`config.mk`:
```
export PLATFORM = ihp-sg13g2
export DESIGN_NAME = gb_frame_scaler
export DESIGN_NICKNAME = d
export VERILOG_FILES = /design/src/rtl/gb_frame_scaler.sv
export SDC_FILE = /design/constraint.sdc
export NUM_CORES = 1
export LEC_CHECK = 0
export ABC_AREA = 1
export BUFFER_PORTS_ARGS = -buffer_cell sg13g2_buf_2
export CORE_MARGIN = 25
export CORE_UTILIZATION = 30
export DETAILED_ROUTE_END_ITERATION = 8
export GPL_ROUTABILITY_DRIVEN = 0
export PLACE_DENSITY = 0.52
export SLEW_MARGIN = 10
export SYNTH_ARGS = -nofsm -noshare
export SYNTH_HDL_FRONTEND = slang
export SYNTH_SLANG_ARGS = --single-unit
export TNS_END_PERCENT = 30
```
`constraint.sdc`:
```
create_clock -name clk -period 2.76 [get_ports clk]
set_input_delay 0.276 -clock clk [delete_from_list [all_inputs] [get_ports clk]]
set_output_delay 0.276 -clock clk [all_outputs]
set_load 0.03 [all_outputs]
```
`src/rtl/gb_frame_scaler.sv`:
```
// gb_frame_scaler
//
// Sits behind the 858x525 HDMI timing generator. It follows the active-pixel
// position using the generator's strobes, reads the 160x144 GameBoy
// framebuffer (2-bit shades), and upscales the picture 3x into a 480x432
// window centred in the 720x480 active area. Pixels outside the window are
// black border. The pixel data leaves together with copies of
// hsync/vsync/de that are delayed by the same amount, so that the
// TMDS/output stage receives them aligned.
//
// Latency from an input sample to the matching output is RD_LAT+2 cycles,
// the same for every output:
//   stage 1        fb_addr / fb_rd_en registered
//   RD_LAT cycles  framebuffer read
//   output stage   data / hsync / vsync / de registered
//
// Ports
//   clk       in   pixel clock
//   rst       in   synchronous, active-high reset
//   hsync_in  in   timing generator hsync, active low
//   vsync_in  in   timing generator vsync, active low
//   de_in     in   timing generator active-video strobe
//   fb_rd_en  out  framebuffer read enable
//   fb_addr   out  framebuffer address, gb_y*GB_W + gb_x
//   fb_data   in   shade returned RD_LAT cycles after fb_addr/fb_rd_en
//   hsync     out  delayed hsync_in
//   vsync     out  delayed vsync_in
//   de        out  delayed de_in
//   data      out  {R[11:0], G[11:0], B[11:0]}

module gb_frame_scaler #(
   parameter int GB_W   = 160,
   parameter int GB_H   = 144,
   parameter int SCALE  = 3,
   parameter int H_OFF  = 120,
   parameter int V_OFF  = 24,
   parameter int RD_LAT = 2
) (
   input  logic        clk,
   input  logic        rst,
   input  logic        hsync_in,
   input  logic        vsync_in,
   input  logic        de_in,
   output logic        fb_rd_en,
   output logic [14:0] fb_addr,
   input  logic [1:0]  fb_data,
   output logic        hsync,
   output logic        vsync,
   output logic        de,
   output logic [35:0] data
);

   localparam int SW  = (SCALE > 1) ? $clog2(SCALE) : 1;
   localparam int GXW = $clog2(GB_W + 1);
   localparam int GYW = $clog2(GB_H + 1);

   localparam logic [9:0]     CNT_MAX   = 10'd1023;
   localparam logic [9:0]     X_LO      = 10'(H_OFF);
   localparam logic [9:0]     X_HI      = 10'(H_OFF + GB_W * SCALE);
   localparam logic [9:0]     Y_LO      = 10'(V_OFF);
   localparam logic [9:0]     Y_HI      = 10'(V_OFF + GB_H * SCALE);
   localparam logic [SW-1:0]  SUB_LAST  = SW'(SCALE - 1);
   localparam logic [14:0]    ROW_STEP  = 15'(GB_W);
   localparam logic [14:0]    ADDR_LAST = 15'(GB_W * GB_H - 1);
   localparam logic [GYW-1:0] GY_END    = GYW'(GB_H);

   // input edge detection and position tracking
   logic            de_q;
   logic            vs_q;
   logic            de_fall;
   logic            vs_fall;
   logic [9:0]      act_x;
   logic [9:0]      act_y;
   logic            locked;

   // framebuffer address generation
   logic [SW-1:0]   x_sub;
   logic [SW-1:0]   y_sub;
   logic [GXW-1:0]  gb_x;
   logic [GYW-1:0]  gb_y;
   logic [14:0]     row_base;

   logic            h_in;
   logic            v_in;
   logic            win;
   logic [14:0]     addr_nxt;
   logic            rd_nxt;

   // Delay lines. Index 0 holds stage 1 and index RD_LAT lines up with fb_data.
   logic [RD_LAT:0] hs_dl;
   logic [RD_LAT:0] vs_dl;
   logic [RD_LAT:0] de_dl;
   logic [RD_LAT:0] win_dl;

   logic [11:0]     lvl;

   always_comb begin
      de_fall  = de_q & ~de_in;
      vs_fall  = vs_q & ~vsync_in;
      h_in     = (act_x >= X_LO) && (act_x < X_HI);
      v_in     = (act_y >= Y_LO) && (act_y < Y_HI);
      win      = locked & de_in & h_in & v_in;
      addr_nxt = row_base + 15'(gb_x);
      // The window bounds already keep the address in range. This guard makes
      // sure no read can leave the framebuffer even if the strobes misbehave.
      rd_nxt   = win && (gb_y < GY_END) && (addr_nxt <= ADDR_LAST);
   end

   // act_x counts the de cycles of the current line. act_y counts completed
   // lines since the last vsync fall. Both saturate so that junk timing can
   // never wrap them back into the window.
   always_ff @(posedge clk) begin
      if (rst) begin
         de_q   <= 1'b0;
         vs_q   <= 1'b1;
         act_x  <= '0;
         act_y  <= '0;
         locked <= 1'b0;
      end else begin
         de_q <= de_in;
         vs_q <= vsync_in;

         if (!de_in)
            act_x <= '0;
         else if (act_x != CNT_MAX)
            act_x <= act_x + 10'd1;

         if (vs_fall)
            act_y <= '0;
         else if (de_fall && (act_y != CNT_MAX))
            act_y <= act_y + 10'd1;

         if (vs_fall)
            locked <= 1'b1;
      end
   end

   // Address walk with no multiplier: x_sub/y_sub repeat every GB pixel
   // SCALE times, and row_base steps by GB_W once per SCALE lines.
   always_ff @(posedge clk) begin
      if (rst) begin
         x_sub    <= '0;
         gb_x     <= '0;
         y_sub    <= '0;
         gb_y     <= '0;
         row_base <= '0;
      end else begin
         if (vs_fall || de_fall) begin
            x_sub <= '0;
            gb_x  <= '0;
         end else if (win) begin
            if (x_sub == SUB_LAST) begin
               x_sub <= '0;
               gb_x  <= gb_x + GXW'(1);
            end else begin
               x_sub <= x_sub + SW'(1);
            end
         end

         if (vs_fall) begin
            y_sub    <= '0;
            gb_y     <= '0;
            row_base <= '0;
         end else if (de_fall && v_in) begin
            if (y_sub == SUB_LAST) begin
               y_sub    <= '0;
               gb_y     <= gb_y + GYW'(1);
               row_base <= row_base + ROW_STEP;
            end else begin
               y_sub <= y_sub + SW'(1);
            end
         end
      end
   end

   // stage 1: framebuffer request
   always_ff @(posedge clk) begin
      if (rst) begin
         fb_rd_en <= 1'b0;
         fb_addr  <= '0;
      end else begin
         fb_rd_en <= rd_nxt;
         fb_addr  <= rd_nxt ? addr_nxt : 15'd0;
      end
   end

   // The sync and de delay lines reset to idle (syncs high, de low), so a
   // reset also flushes every pixel that is still in flight.
   always_ff @(posedge clk) begin
      if (rst) begin
         hs_dl  <= '1;
         vs_dl  <= '1;
         de_dl  <= '0;
         win_dl <= '0;
      end else begin
         hs_dl  <= {hs_dl[RD_LAT-1:0], hsync_in};
         vs_dl  <= {vs_dl[RD_LAT-1:0], vsync_in};
         de_dl  <= {de_dl[RD_LAT-1:0], de_in};
         win_dl <= {win_dl[RD_LAT-1:0], rd_nxt};
      end
   end

   // grey palette: shade 0 is the lightest
   always_comb begin
      lvl = 12'h000;
      case (fb_data)
         2'd0:    lvl = 12'hFFF;
         2'd1:    lvl = 12'hAAA;
         2'd2:    lvl = 12'h555;
         default: lvl = 12'h000;
      endcase
   end

   // output stage
   always_ff @(posedge clk) begin
      if (rst) begin
         hsync <= 1'b1;
         vsync <= 1'b1;
         de    <= 1'b0;
         data  <= '0;
      end else begin
         hsync <= hs_dl[RD_LAT];
         vsync <= vs_dl[RD_LAT];
         de    <= de_dl[RD_LAT];
         if (de_dl[RD_LAT] && win_dl[RD_LAT])
            data <= {lvl, lvl, lvl};
         else
            data <= '0;
      end
   end

endmodule

```
# Word level (Yosys, flattened, before mapping)
# Index checks and enable logic that the tools add are counted.
dict set report word_totals {
  regBits 125
  input_bits 7
  output_inout_bits 55
}
dict set report op_classes {
  eq_ne 6
  add_sub_neg 8
  reduce_logical 16
  order_cmp 6
  muxes 3
  bitwise 9
}
# operator count
set op_table {}
lappend op_table {{$pmux W12 S3} 1}
lappend op_table {{$add A10 B1 Y10 const B} 2}
lappend op_table {{$ne A10 B10 Y1 const B} 2}
lappend op_table {{$add A8 B1 Y8 const B} 2}
lappend op_table {{$add A15 B8 Y15} 1}
lappend op_table {{$add A15 B8 Y15 const B} 1}
lappend op_table {{$le A15 B15 Y1 const B} 1}
lappend op_table {{$ge A10 B5 Y1 const B} 1}
lappend op_table {{$ge A10 B7 Y1 const B} 1}
lappend op_table {{$lt A10 B10 Y1 const B} 1}
lappend op_table {{$lt A10 B9 Y1 const B} 1}
lappend op_table {{$reduce_or A2 Y1} 5}
lappend op_table {{$lt A8 B8 Y1 const B} 1}
lappend op_table {{$logic_and A1 B1 Y1} 7}
lappend op_table {{$eq A2 B2 Y1 const B} 3}
lappend op_table {{$and A1 B1 Y1} 5}
lappend op_table {{$add A2 B1 Y2 const B} 2}
lappend op_table {{$mux W2} 2}
lappend op_table {{$not A1 Y1} 4}
lappend op_table {{$reduce_and A2 Y1} 2}
lappend op_table {{$eq A2 B1 Y1 const B} 1}
lappend op_table {{$logic_not A2 Y1} 1}
lappend op_table {{$logic_or A1 B1 Y1} 1}

# Logic depth before layout (Yosys ltp)
# Gate-level depths: netlist of the first run.
dict set report depth {
  word_depth 8
  ltp_mapped 14
  depth_no_buf 13
}

# Worst setup path before layout of the first run
# OpenSTA, ideal clock, no wires.
dict set report synth_path {
  path_kind {flip-flop to flip-flop}
  startpoint {register gb_x[5]}
  endpoint {register fb_addr[10]}
  setup_slack_ns 1.441
  path_stages_with_launch 12
  setup_time_ns 0.118
  synth_period_minus_slack_ns 1.319
  arrival_time_ns 1.201
  path_cell_list {dfrbpq_1 nand2_2 o21ai_1 nand2_1 nand2_2 nand4_1 xnor2_1 nand2_1 nand2_1 nand2_2 buf_8 nor2b_2}
}
dict set report synth_between {
  elab_chain_len 5
}
# item line_no
set synth_rtl {}
lappend synth_rtl {{from (decl)} 79} ;# logic [GXW-1:0] gb_x;
lappend synth_rtl {{from (signal assigned)} 154} ;# gb_x <= gb_x + GXW'(1);
lappend synth_rtl {{$add A15 B8 Y15 (*)} 103} ;# addr_nxt = row_base + 15'(gb_x);
lappend synth_rtl {{$le A15 B15 Y1} 106} ;# rd_nxt = win && (gb_y < GY_END) && (addr_nxt <= ADDR_LAST);
lappend synth_rtl {{$logic_and A1 B1 Y1} 106}
lappend synth_rtl {{$not A1 Y1 (no line)} n/a}
lappend synth_rtl {{$reduce_or A2 Y1 (no line)} n/a}
lappend synth_rtl {{to (signal assigned)} 183} ;# fb_addr <= rd_nxt ? addr_nxt : 15'd0;
lappend synth_rtl {{to (decl)} 45} ;# output logic [14:0] fb_addr,
# Mark *: on every way between the ends. The rest lies on a longest branch, timed or not.
# A chain may end at the register's enable or synchronous reset.

# Worst setup path in the final report of the first run
dict set report layout_path {
  startpoint {register gb_x[5]}
  endpoint {register fb_addr[12]}
}
# Same word-level chain as after synthesis.

==> results of run 1 <==
==> layout make-up <==
cell class                 instances  area [sq um]  area share
clock buffer                      17           749      0.0838
tie                               83           602      0.0673
clock inverter                    13          70.8     0.00791
sequential                        83          4070       0.454
multi-input combinational        279          2500       0.280
inverter                          53           294      0.0329
timing repair buffer              76           662      0.0740
==> layer usage <==
layer   wire length [um]  vias up  track usage
Metal2              5620     1203       0.0868
Metal4                96        0            0
Metal3              5430       28       0.0627
Metal5                 0        -            0
Metal1                 -     1667            -
==> cell families after synthesis <==
family                    after synthesis  share of synthesized area
xor gates and xnor gates               22                     0.0444
AOI/OAI and AO/OA                      35                     0.0442
other                                   1                    0.00101
DFF                                    83                      0.566
and+or+nand+nor                       222                      0.260
buffers and inverters                  94                     0.0851
==> power breakdown <==
group / total, mW / internal (mW) / switching [mW]
Clock: 1.26 / 0.881 / 0.383
Sequential: 1.63 / 1.62 / 0.00200
Combinational: 0.0373 / 0.00827 / 0.0290
Total: 2.93 / 2.51 / 0.414
==> metrics by stage <==
stage                     std cells  hold slack [ps]  setup slack (ps)
after floorplan                 539              246              1440
after global placement          574              248              1170
after detailed placement        574              254              1140
after CTS                       604             80.4              1130
after global routing            604             68.2               968
final                           604             99.1              1170
==> placed cells by master (no fill, tap or decap) <==
cell and instances:
nand3_1 7, buf_8 1, nor2_2 1, buf_2 61, nor3_1 40, nor4_1 3
dfrbpq_1 83, a21oi_1 27, buf_16 16, buf_1 15, nor2_1 52, nor2b_2 9
inv_1 63, nor3_2 1, and2_1 3, nor2b_1 22, xnor2_1 15, nand4_1 2
o21ai_1 8, tiehi 83, nand2b_1 8, nand2_1 67, and3_1 2, nand2_2 5
xor2_1 7, inv_2 3
==> worst max-delay path by stage <==
stage | startpoint | cells past startpoint | to
floorplan | gb_x[5] | 11 | fb_addr[10]
global placement | gb_x[5] | 11 | fb_addr[11]
detailed placement | gb_x[5] | 11 | fb_addr[12]
CTS | gb_x[5] | 11 | fb_addr[12]
global route | gb_x[5] | 11 | fb_addr[12]
finish | gb_x[5] | 11 | fb_addr[12]
==> worst max-delay path: stages, from the launching register on <==
cell and delay, ps:
dfrbpq_1 250, nand2_2 90, o21ai_1 150, nand2_1 90
nand2_2 80, nand4_1 170, xnor2_1 180, nand2_1 90
nand2_1 50, nand2_2 50, buf_1 170, nor2b_1 80
==> registers in the layout (all words and copies together) (netlist names), 8 cells and up <==
register  cells
fb_addr      15
act_y        10
gb_x          8
gb_y          8
row_base     10
act_x        10
==> summary.md, run 1 <==
| Metric | Value |
|---|---|
| Post-detailed-route wirelength per cell | 18.4 um |
| Nets | 600 |
| Synth Instances | 457 |
| WHS Path Cells | 2 |
| Leakage | 934 nW |
| DR DRC count | 0 |
| Synth top area share | 0.566 |
| Post-DRT Antenna Nets | 0 |
| Worst reg2reg setup slack | 1170 ps |
| Outcome | finished with violations |
| Hold buffer count at CTS | 0 |
| Layout fillers | 1494 |
| CP required | 2920 ps |
| Setup crit end kind | register |
| Critical path type | register to register |
| HP Class | primary input to register |
| Resize count post-CTS | 0 |
| GRT Total Usage | 0.0368 |
| R2R cell count | 11 |
| Max Clock Freq | 628 MHz |
| Clock Sinks | 83 |
| Detail Placement HPWL | 8720 um |
| Die X | 205 um |
| # Taps | 0 |
| Port Buf Inserts | 61 |
| Top_reg_cell synth | dfrbpq_1 |
| Synth top area cells | dfrbpq_1, nand2_1, nor2_1 |
| DP Area | 8130 sq um |
| Ports | 62 |
| RSZ-0062 raised after global routing | false |
| Largest net degree at the start of global routing | 17 |
| Initial antenna violation count | 0 |
| Period utilization | 0.577 |
| Setup TNS | 0 ps |
| Die Area | 41900 sq um |
| # Post-CTS Setup Buffers | 0 |
| Worst slew pin tran | 237 ps |
| Crit path max fanout | 8 |
| Synth cell count leaders | dfrbpq_1, nand2_1, nor2_1, inv_1, nor3_1 |
| CP Launch Type | register |
| Final Skew | 9.52 ps |
| Initial DRT Pass Iterations | 4 |
| Root Buffer | buf_8 |
| Hold Crit Start | fb_data[1] |
| Area Growth Syn to Fin | 24.5% |
| Maximum VDD drop | 4.45 mV |
| Reg2reg end | fb_addr[12] |
| Clock-pin slew on the worst setup and hold paths | 30 ps |
| Total core area | 23300 sq um |
| Grt ovf | 0 |
| Final Hold Vio Count | 0 |
| R2R Path Start | gb_x[5] |
| Total power | 2.93 mW |
| Endpoint, Worst Hold | data[33] |
| CTS tree | built |
| Arrival @ worst endpoint | 1750 ps |
| CTS H-tree lvls | 4 |
| DRT Wirelength | 11100 um |
| Vias in the first global route | 2949 |
| Row count | 40 |
| Power Density | 327 nW/um^2 |
| First-pass GRT wire length | 17600 um |
| YS warnings | 1 |
| Failing checks | max-fanout violations |
| Syn Area/Cell | 15.7 sq um |
| Slew headroom | 0.905 |
| Vias | 2898 |
| Setup Viol. Count Final | 0 |
| Clk Latency, worst-skew pair | 300 ps |
| Final slew viol count | 0 |
| Via/cell ratio | 4.80 |
| Post-synthesis cell type count | 25 |
| Seq/Total Area, Yosys | 0.566 |
| Layout cell share with drive strength beyond 1 | 0.161 |
| Most frequent cell after synthesis | dfrbpq_1 |
| Core Util, Final | 0.384 |
| Diode count | 0 |
| Max Cap Viol | 0 |
| Final instance area | 8950 sq um |
| Synth area leader | dfrbpq_1 |
| Yosys reg bits | 83 |
| Mapped Area | 7190 sq um |
| Max-fanout violation count | 1 |
| CTS max path bufs | 2 |
| First DRT Iteration DRCs | 154 |
| CTS buffer count | 17 |
| Crit path time final | 1590 ps |
| Starting Density | 0.308 |
| Chip height | 205 um |
No activity file was read; power rests on OpenSTA's default activity.
==> run 2, diff against run 1 <==
==> constraint.sdc (replaced) <==
create_clock -name clk -period 1.7 [get_ports clk]
set_input_delay 0.17 -clock clk [delete_from_list [all_inputs] [get_ports clk]]
set_output_delay 0.17 -clock clk [all_outputs]
set_load 0.03 [all_outputs]
==> summary.md, run 2 (same netlist as run 1, synthesis figures left out) <==
| Metric | Value |
|---|---|
| Die Area | 41900 sq um |
| Post-DRT Antenna Nets | 0 |
| Slew headroom | 0.913 |
| Root Buffer | buf_8 |
| Core Util, Final | 0.386 |
| WHS Path Cells | 2 |
| # Post-CTS Setup Buffers | 0 |
| Layout cell share with drive strength beyond 1 | 0.165 |
| Setup TNS | 0 ps |
| Outcome | finished with violations |
| CTS max path bufs | 2 |
| Total core area | 23300 sq um |
| Max Clock Freq | 647 MHz |
| Sw Share | 0.144 |
| P_int | 4.08 mW |
| Failing checks | max-fanout violations |
| Area Growth Syn to Fin | 25.3% |
| Post-Place Worst Slack | 149 ps |
| CTS buffer count | 17 |
| Diode count | 0 |
| Clock Sinks | 83 |
| Maximum VDD drop | 12.7 mV |
| First DRT Iteration DRCs | 129 |
| Leakage | 936 nW |
| DR DRC count | 0 |
| Starting Density | 0.308 |
| Crit path buf inv count | 1 |
| R2R cell count | 11 |
| Ports | 62 |
| Worst setup margin | 153 ps |
| Period utilization | 0.910 |
| CP required | 1870 ps |
| Crit path time final | 1550 ps |
| Max-fanout violation count | 1 |
| Crit path cell chain | nand2_2, o21ai_1, nand2_1, nand2_2, nand4_1, nor2_2, xor2_1, nand2_1, nand2_2, buf_1, nor2b_1 |
| Final Skew | 10.2 ps |
| DRT Wirelength | 11400 um |
| CP Launch Type | register |
| Reg with most FFs | fb_addr |
| Layout fillers | 1466 |
| Clock power frac | 0.433 |
| Hold Crit Start | hsync_in |
| Reg power frac | 0.554 |
| Final Hold Vio Count | 0 |
| Detail Placement HPWL | 9000 um |
| CTS H-tree lvls | 4 |
| Worst Setup SP | gb_x[5] |
| Largest register FFs | 15 |
| Comb power frac | 0.013 |
| Worst path top cell family by delay | simple AND/OR/NAND/NOR gates |
| RSZ-0062 raised after global routing | false |
| CP max stage delay | 250 ps |
| Clk Latency, worst-skew pair | 300 ps |
| Largest net degree at the start of global routing | 17 |
| GRT Total Usage | 0.0381 |
| Register area | 4070 sq um |
| Max Cap Viol | 0 |
| Hold slack | 42.8 ps |
| Vias | 2897 |
| Post-detailed-route wirelength per cell | 18.8 um |
| Grt ovf | 0 |
| Final slew viol count | 0 |
| Power Density | 530 nW/um^2 |
| Vias in the first global route | 3005 |
| Nets | 603 |
| Critical path type | register to register |
| Crit path max fanout | 8 |
| Most frequent CP cell | nand2_2 |
| Switching power | 0.685 mW |
| Chip height | 205 um |
| Footprint of the multi-input gates | 2510 sq um |
| Initial antenna violation count | 0 |
| HP Class | primary input to register |
| # Taps | 0 |
| Row count | 40 |
| Setup crit end kind | register |
| WP depth | 11 |
| Worst slew pin tran | 219 ps |
| Setup Viol. Count Final | 0 |
| R2R Path Start | gb_x[5] |
| Die X | 205 um |
| Most frequent cells in the layout | dfrbpq_1, tiehi, nand2_1, inv_1, buf_2 |
| Port Buf Inserts | 61 |
| Arrival @ worst endpoint | 1720 ps |
| Clock-pin slew on the worst setup and hold paths | 30 ps |
| Initial DRT Pass Iterations | 4 |
| Crit-path slowest cell | dfrbpq_1 |
| CTS tree | built |
| Via/cell ratio | 4.77 |
| First-pass GRT wire length | 18500 um |
==> run 2: changes by cell type in the layout (fill, tap and decap cells not counted), sizes merged <==
cell         previous run  this run
buf                    93        94
dlygate4sd3             0         2
==> run 2: timing repair <==
action / 4_1_cts / 5_1_grt
gates resized for setup: 0 / 2
setup endpoints to repair: 0 / 3
hold buffers: 2 / 0
hold endpoints to repair: 2 / 0
==> run 2: per-layer routing <==
metal   GRT usage  vias to the layer above  routed length [um]
Metal5          0                        -                   0
Metal4          0                        0                 106
Metal3     0.0615                       22                5290
Metal2     0.0944                     1202                5980
Metal1          -                     1673                   -
==> run 2: worst paths after layout <==
| path | end | slack (ps) |
|---|---|---|
| worst max register to register | fb_addr[12] | 150 |
| worst min-delay path | hs_dl[0] | 40 |
| worst max-delay path | fb_addr[12] | 150 |
| worst min register to register | hs_dl[2] | 260 |
==> run 2: final cells by class <==
| class | count | share of cell area |
|---|---|---|
| repair buffers | 79 | 0.0790 |
| flip-flops and latches | 83 | 0.452 |
| clock buffers | 17 | 0.0832 |
| clock inverters | 13 | 0.00786 |
| multi-input cells | 279 | 0.279 |
| inverters | 53 | 0.0326 |
| tie cells | 83 | 0.0669 |
==> run 2: through the flow <==
step | cell area [sq um] | total power, mW | instances
final | 9000 | 4.77 | 607
after CTS | 8990 | 4.83 | 607
after global placement | 8140 | 2.72 | 575
after global routing | 9000 | 4.92 | 607
after detailed placement | 8140 | 2.72 | 575
after floorplan | 7780 | 2.71 | 539
==> run 2: power by group through the flow <==
stage,Combinational (mW),Sequential (mW),Clock (mW)
3_3_place_gp,0.0586,2.66,0
5_1_grt,0.0746,2.64,2.21
4_1_cts,0.0619,2.64,2.13
3_5_place_dp,0.0588,2.66,0
2_1_floorplan,0.0420,2.66,0
6_report,0.0628,2.64,2.07
==> run 3, diff against run 2 <==
--- a/config.mk
+++ b/config.mk
@@ -8,10 +8,10 @@
 export ABC_AREA = 1
 export BUFFER_PORTS_ARGS = -buffer_cell sg13g2_buf_2
 export CORE_MARGIN = 25
-export CORE_UTILIZATION = 30
+export CORE_UTILIZATION = 37
 export DETAILED_ROUTE_END_ITERATION = 8
 export GPL_ROUTABILITY_DRIVEN = 0
-export PLACE_DENSITY = 0.52
+export PLACE_DENSITY = 0.63
 export SLEW_MARGIN = 10
 export SYNTH_ARGS = -nofsm -noshare
 export SYNTH_HDL_FRONTEND = slang
==> constraint.sdc (replaced) <==
create_clock -name clk -period 1.34 [get_ports clk]
set_input_delay 0.134 -clock clk [delete_from_list [all_inputs] [get_ports clk]]
set_output_delay 0.134 -clock clk [all_outputs]
set_load 0.03 [all_outputs]
==> summary.md, run 3 (same netlist as run 1, synthesis figures left out) <==
| Metric | Value |
|---|---|
| Outcome | finished with violations |
| Failing checks | max-fanout violations, negative setup slack |
| Vias | 3108 |
| Period utilization | 1.01 |
| Vias in the first global route | 3200 |
| Die Area | 35900 sq um |
| Worst slew pin tran | 203 ps |
| First-pass GRT wire length | 19000 um |
| Nets | 650 |
| Detail Placement HPWL | 9070 um |
| Clk Latency, worst-skew pair | 300 ps |
| CTS H-tree lvls | 4 |
| First DRT Iteration DRCs | 150 |
| RSZ-0062 raised after global routing | true |
| Post-Place Worst Slack | -52.3 ps |
| Row count | 36 |
| Leakage | 635 nW |
| Total core area | 18900 sq um |
| Clock Sinks | 83 |
| Final Skew | 15.3 ps |
| CTS max path bufs | 2 |
| GRT Total Usage | 0.0461 |
| Most frequent cells in the layout | tiehi, dfrbpq_1, buf_2, inv_1, buf_1 |
| Initial antenna violation count | 0 |
| Cell Count Post-Placement | 603 |
| Footprint of the multi-input gates | 2660 sq um |
| CTS tree | built |
| Grt ovf | 0 |
| Critical path type | register to register |
| Ports | 62 |
| HP Class | primary input to register |
| Starting Density | 0.381 |
| Root Buffer | buf_8 |
| Via/cell ratio | 4.75 |
| Final Hold Vio Count | 0 |
| DR DRC count | 0 |
| Most common cell after layout, fill and taps aside | tiehi |
| # Taps | 0 |
| CP required | 1530 ps |
| Hold slack | 30.0 ps |
| Max-fanout violation count | 1 |
| Final Instance Count excl. Fillers | 654 |
| Worst setup margin | -15.6 ps |
| DRT Wirelength | 11900 um |
| Maximum VDD drop | 21.2 mV |
| Layout fillers | 1077 |
| Setup crit end kind | register |
| Max Clock Freq | 738 MHz |
| Crit path max fanout | 8 |
| CP Launch Type | register |
| CTS buffer count | 17 |
| Reg with most FFs | fb_addr |
| Arrival @ worst endpoint | 1540 ps |
| Crit path time final | 1360 ps |
| Layout cell share with drive strength beyond 1 | 0.232 |
| Post-detailed-route wirelength per cell | 18.1 um |
| Diode count | 0 |
| Setup Viol. Count Final | 16 |
| Max Cap Viol | 0 |
| Post-DRT Antenna Nets | 0 |
| Initial DRT Pass Iterations | 4 |
| Chip height | 189 um |
| Register area | 4080 sq um |
| Die X | 189 um |
| Port Buf Inserts | 61 |
| Final slew viol count | 0 |
| Area Growth Syn to Fin | 33.2% |
| Clock-pin slew on the worst setup and hold paths | 30 ps |
| Core Util, Final | 0.507 |
| Power Density | 632 nW/um^2 |
| Slew headroom | 0.919 |
| Largest register FFs | 15 |
| Largest net degree at the start of global routing | 17 |
run 3: cell count changes in the layout (fill, tap and decap cells not counted), sizes merged:
cell	previous run	this run
dlygate4sd3	2	3
buf	94	140
run 3: path summary, 6_finish.rpt:
kind,start,endpoint,slack (ps),depth (start not counted)
min reg2reg,de_dl[1],de_dl[2],250,1
max,row_base[5],fb_addr[9],-20,12
min,vsync_in,vs_dl[0],30,3
max reg2reg,row_base[5],fb_addr[9],-20,12
run 3: layer usage:
layer	track usage	vias up	wire length, um
Metal2	0.114	1328	6440
Metal3	0.0742	14	5340
Metal5	0	-	0
Metal4	0.000493	0	70
Metal1	-	1766	-
run 3: layout make-up:
class,instances,area share
Clock inverter,13,0.00739
Clock buffer,17,0.0783
Sequential cell,83,0.426
Multi-Input combinational cell,279,0.278
Tie cell,83,0.0629
Timing Repair Buffer,126,0.116
Inverter,53,0.0315
run 3: worst max-delay path, stage by stage (launching register included):
cell      delay, ps
dfrbpq_2        210
nand2_2          50
o21ai_1         130
nand2_1          90
nand2_2          70
nand4_1         160
buf_1           120
nor2_2           50
xor2_1          120
nand2_1          80
nand2_2          70
buf_8           100
nor2b_2          30
run 3: what timing repair did:
item                                    in CTS  in global routing
hold endpoints to repair                     3                  0
pin swaps                                    2                 16
endpoints found under the setup margin      21                 59
hold buffers                                 3                  0
gates resized for setup                      4                 46
setup buffers                                2                 16
run 3: metrics by stage:
step,cell area [sq um],power (mW),TNS [ps]
finish,9570,6.05,-191
detailed placement,8370,3.46,-445
global placement,8370,3.45,0
floorplan,7780,3.43,0
CTS,9270,6.11,-19.0
global route,9570,6.23,-1730
run 3: power by group:
| part | internal (mW) | total, mW | switching (mW) |
|---|---|---|---|
| Combinational | 0.0230 | 0.0851 | 0.0620 |
| Sequential | 3.35 | 3.35 | 0.00469 |
| Clock | 1.81 | 2.61 | 0.795 |
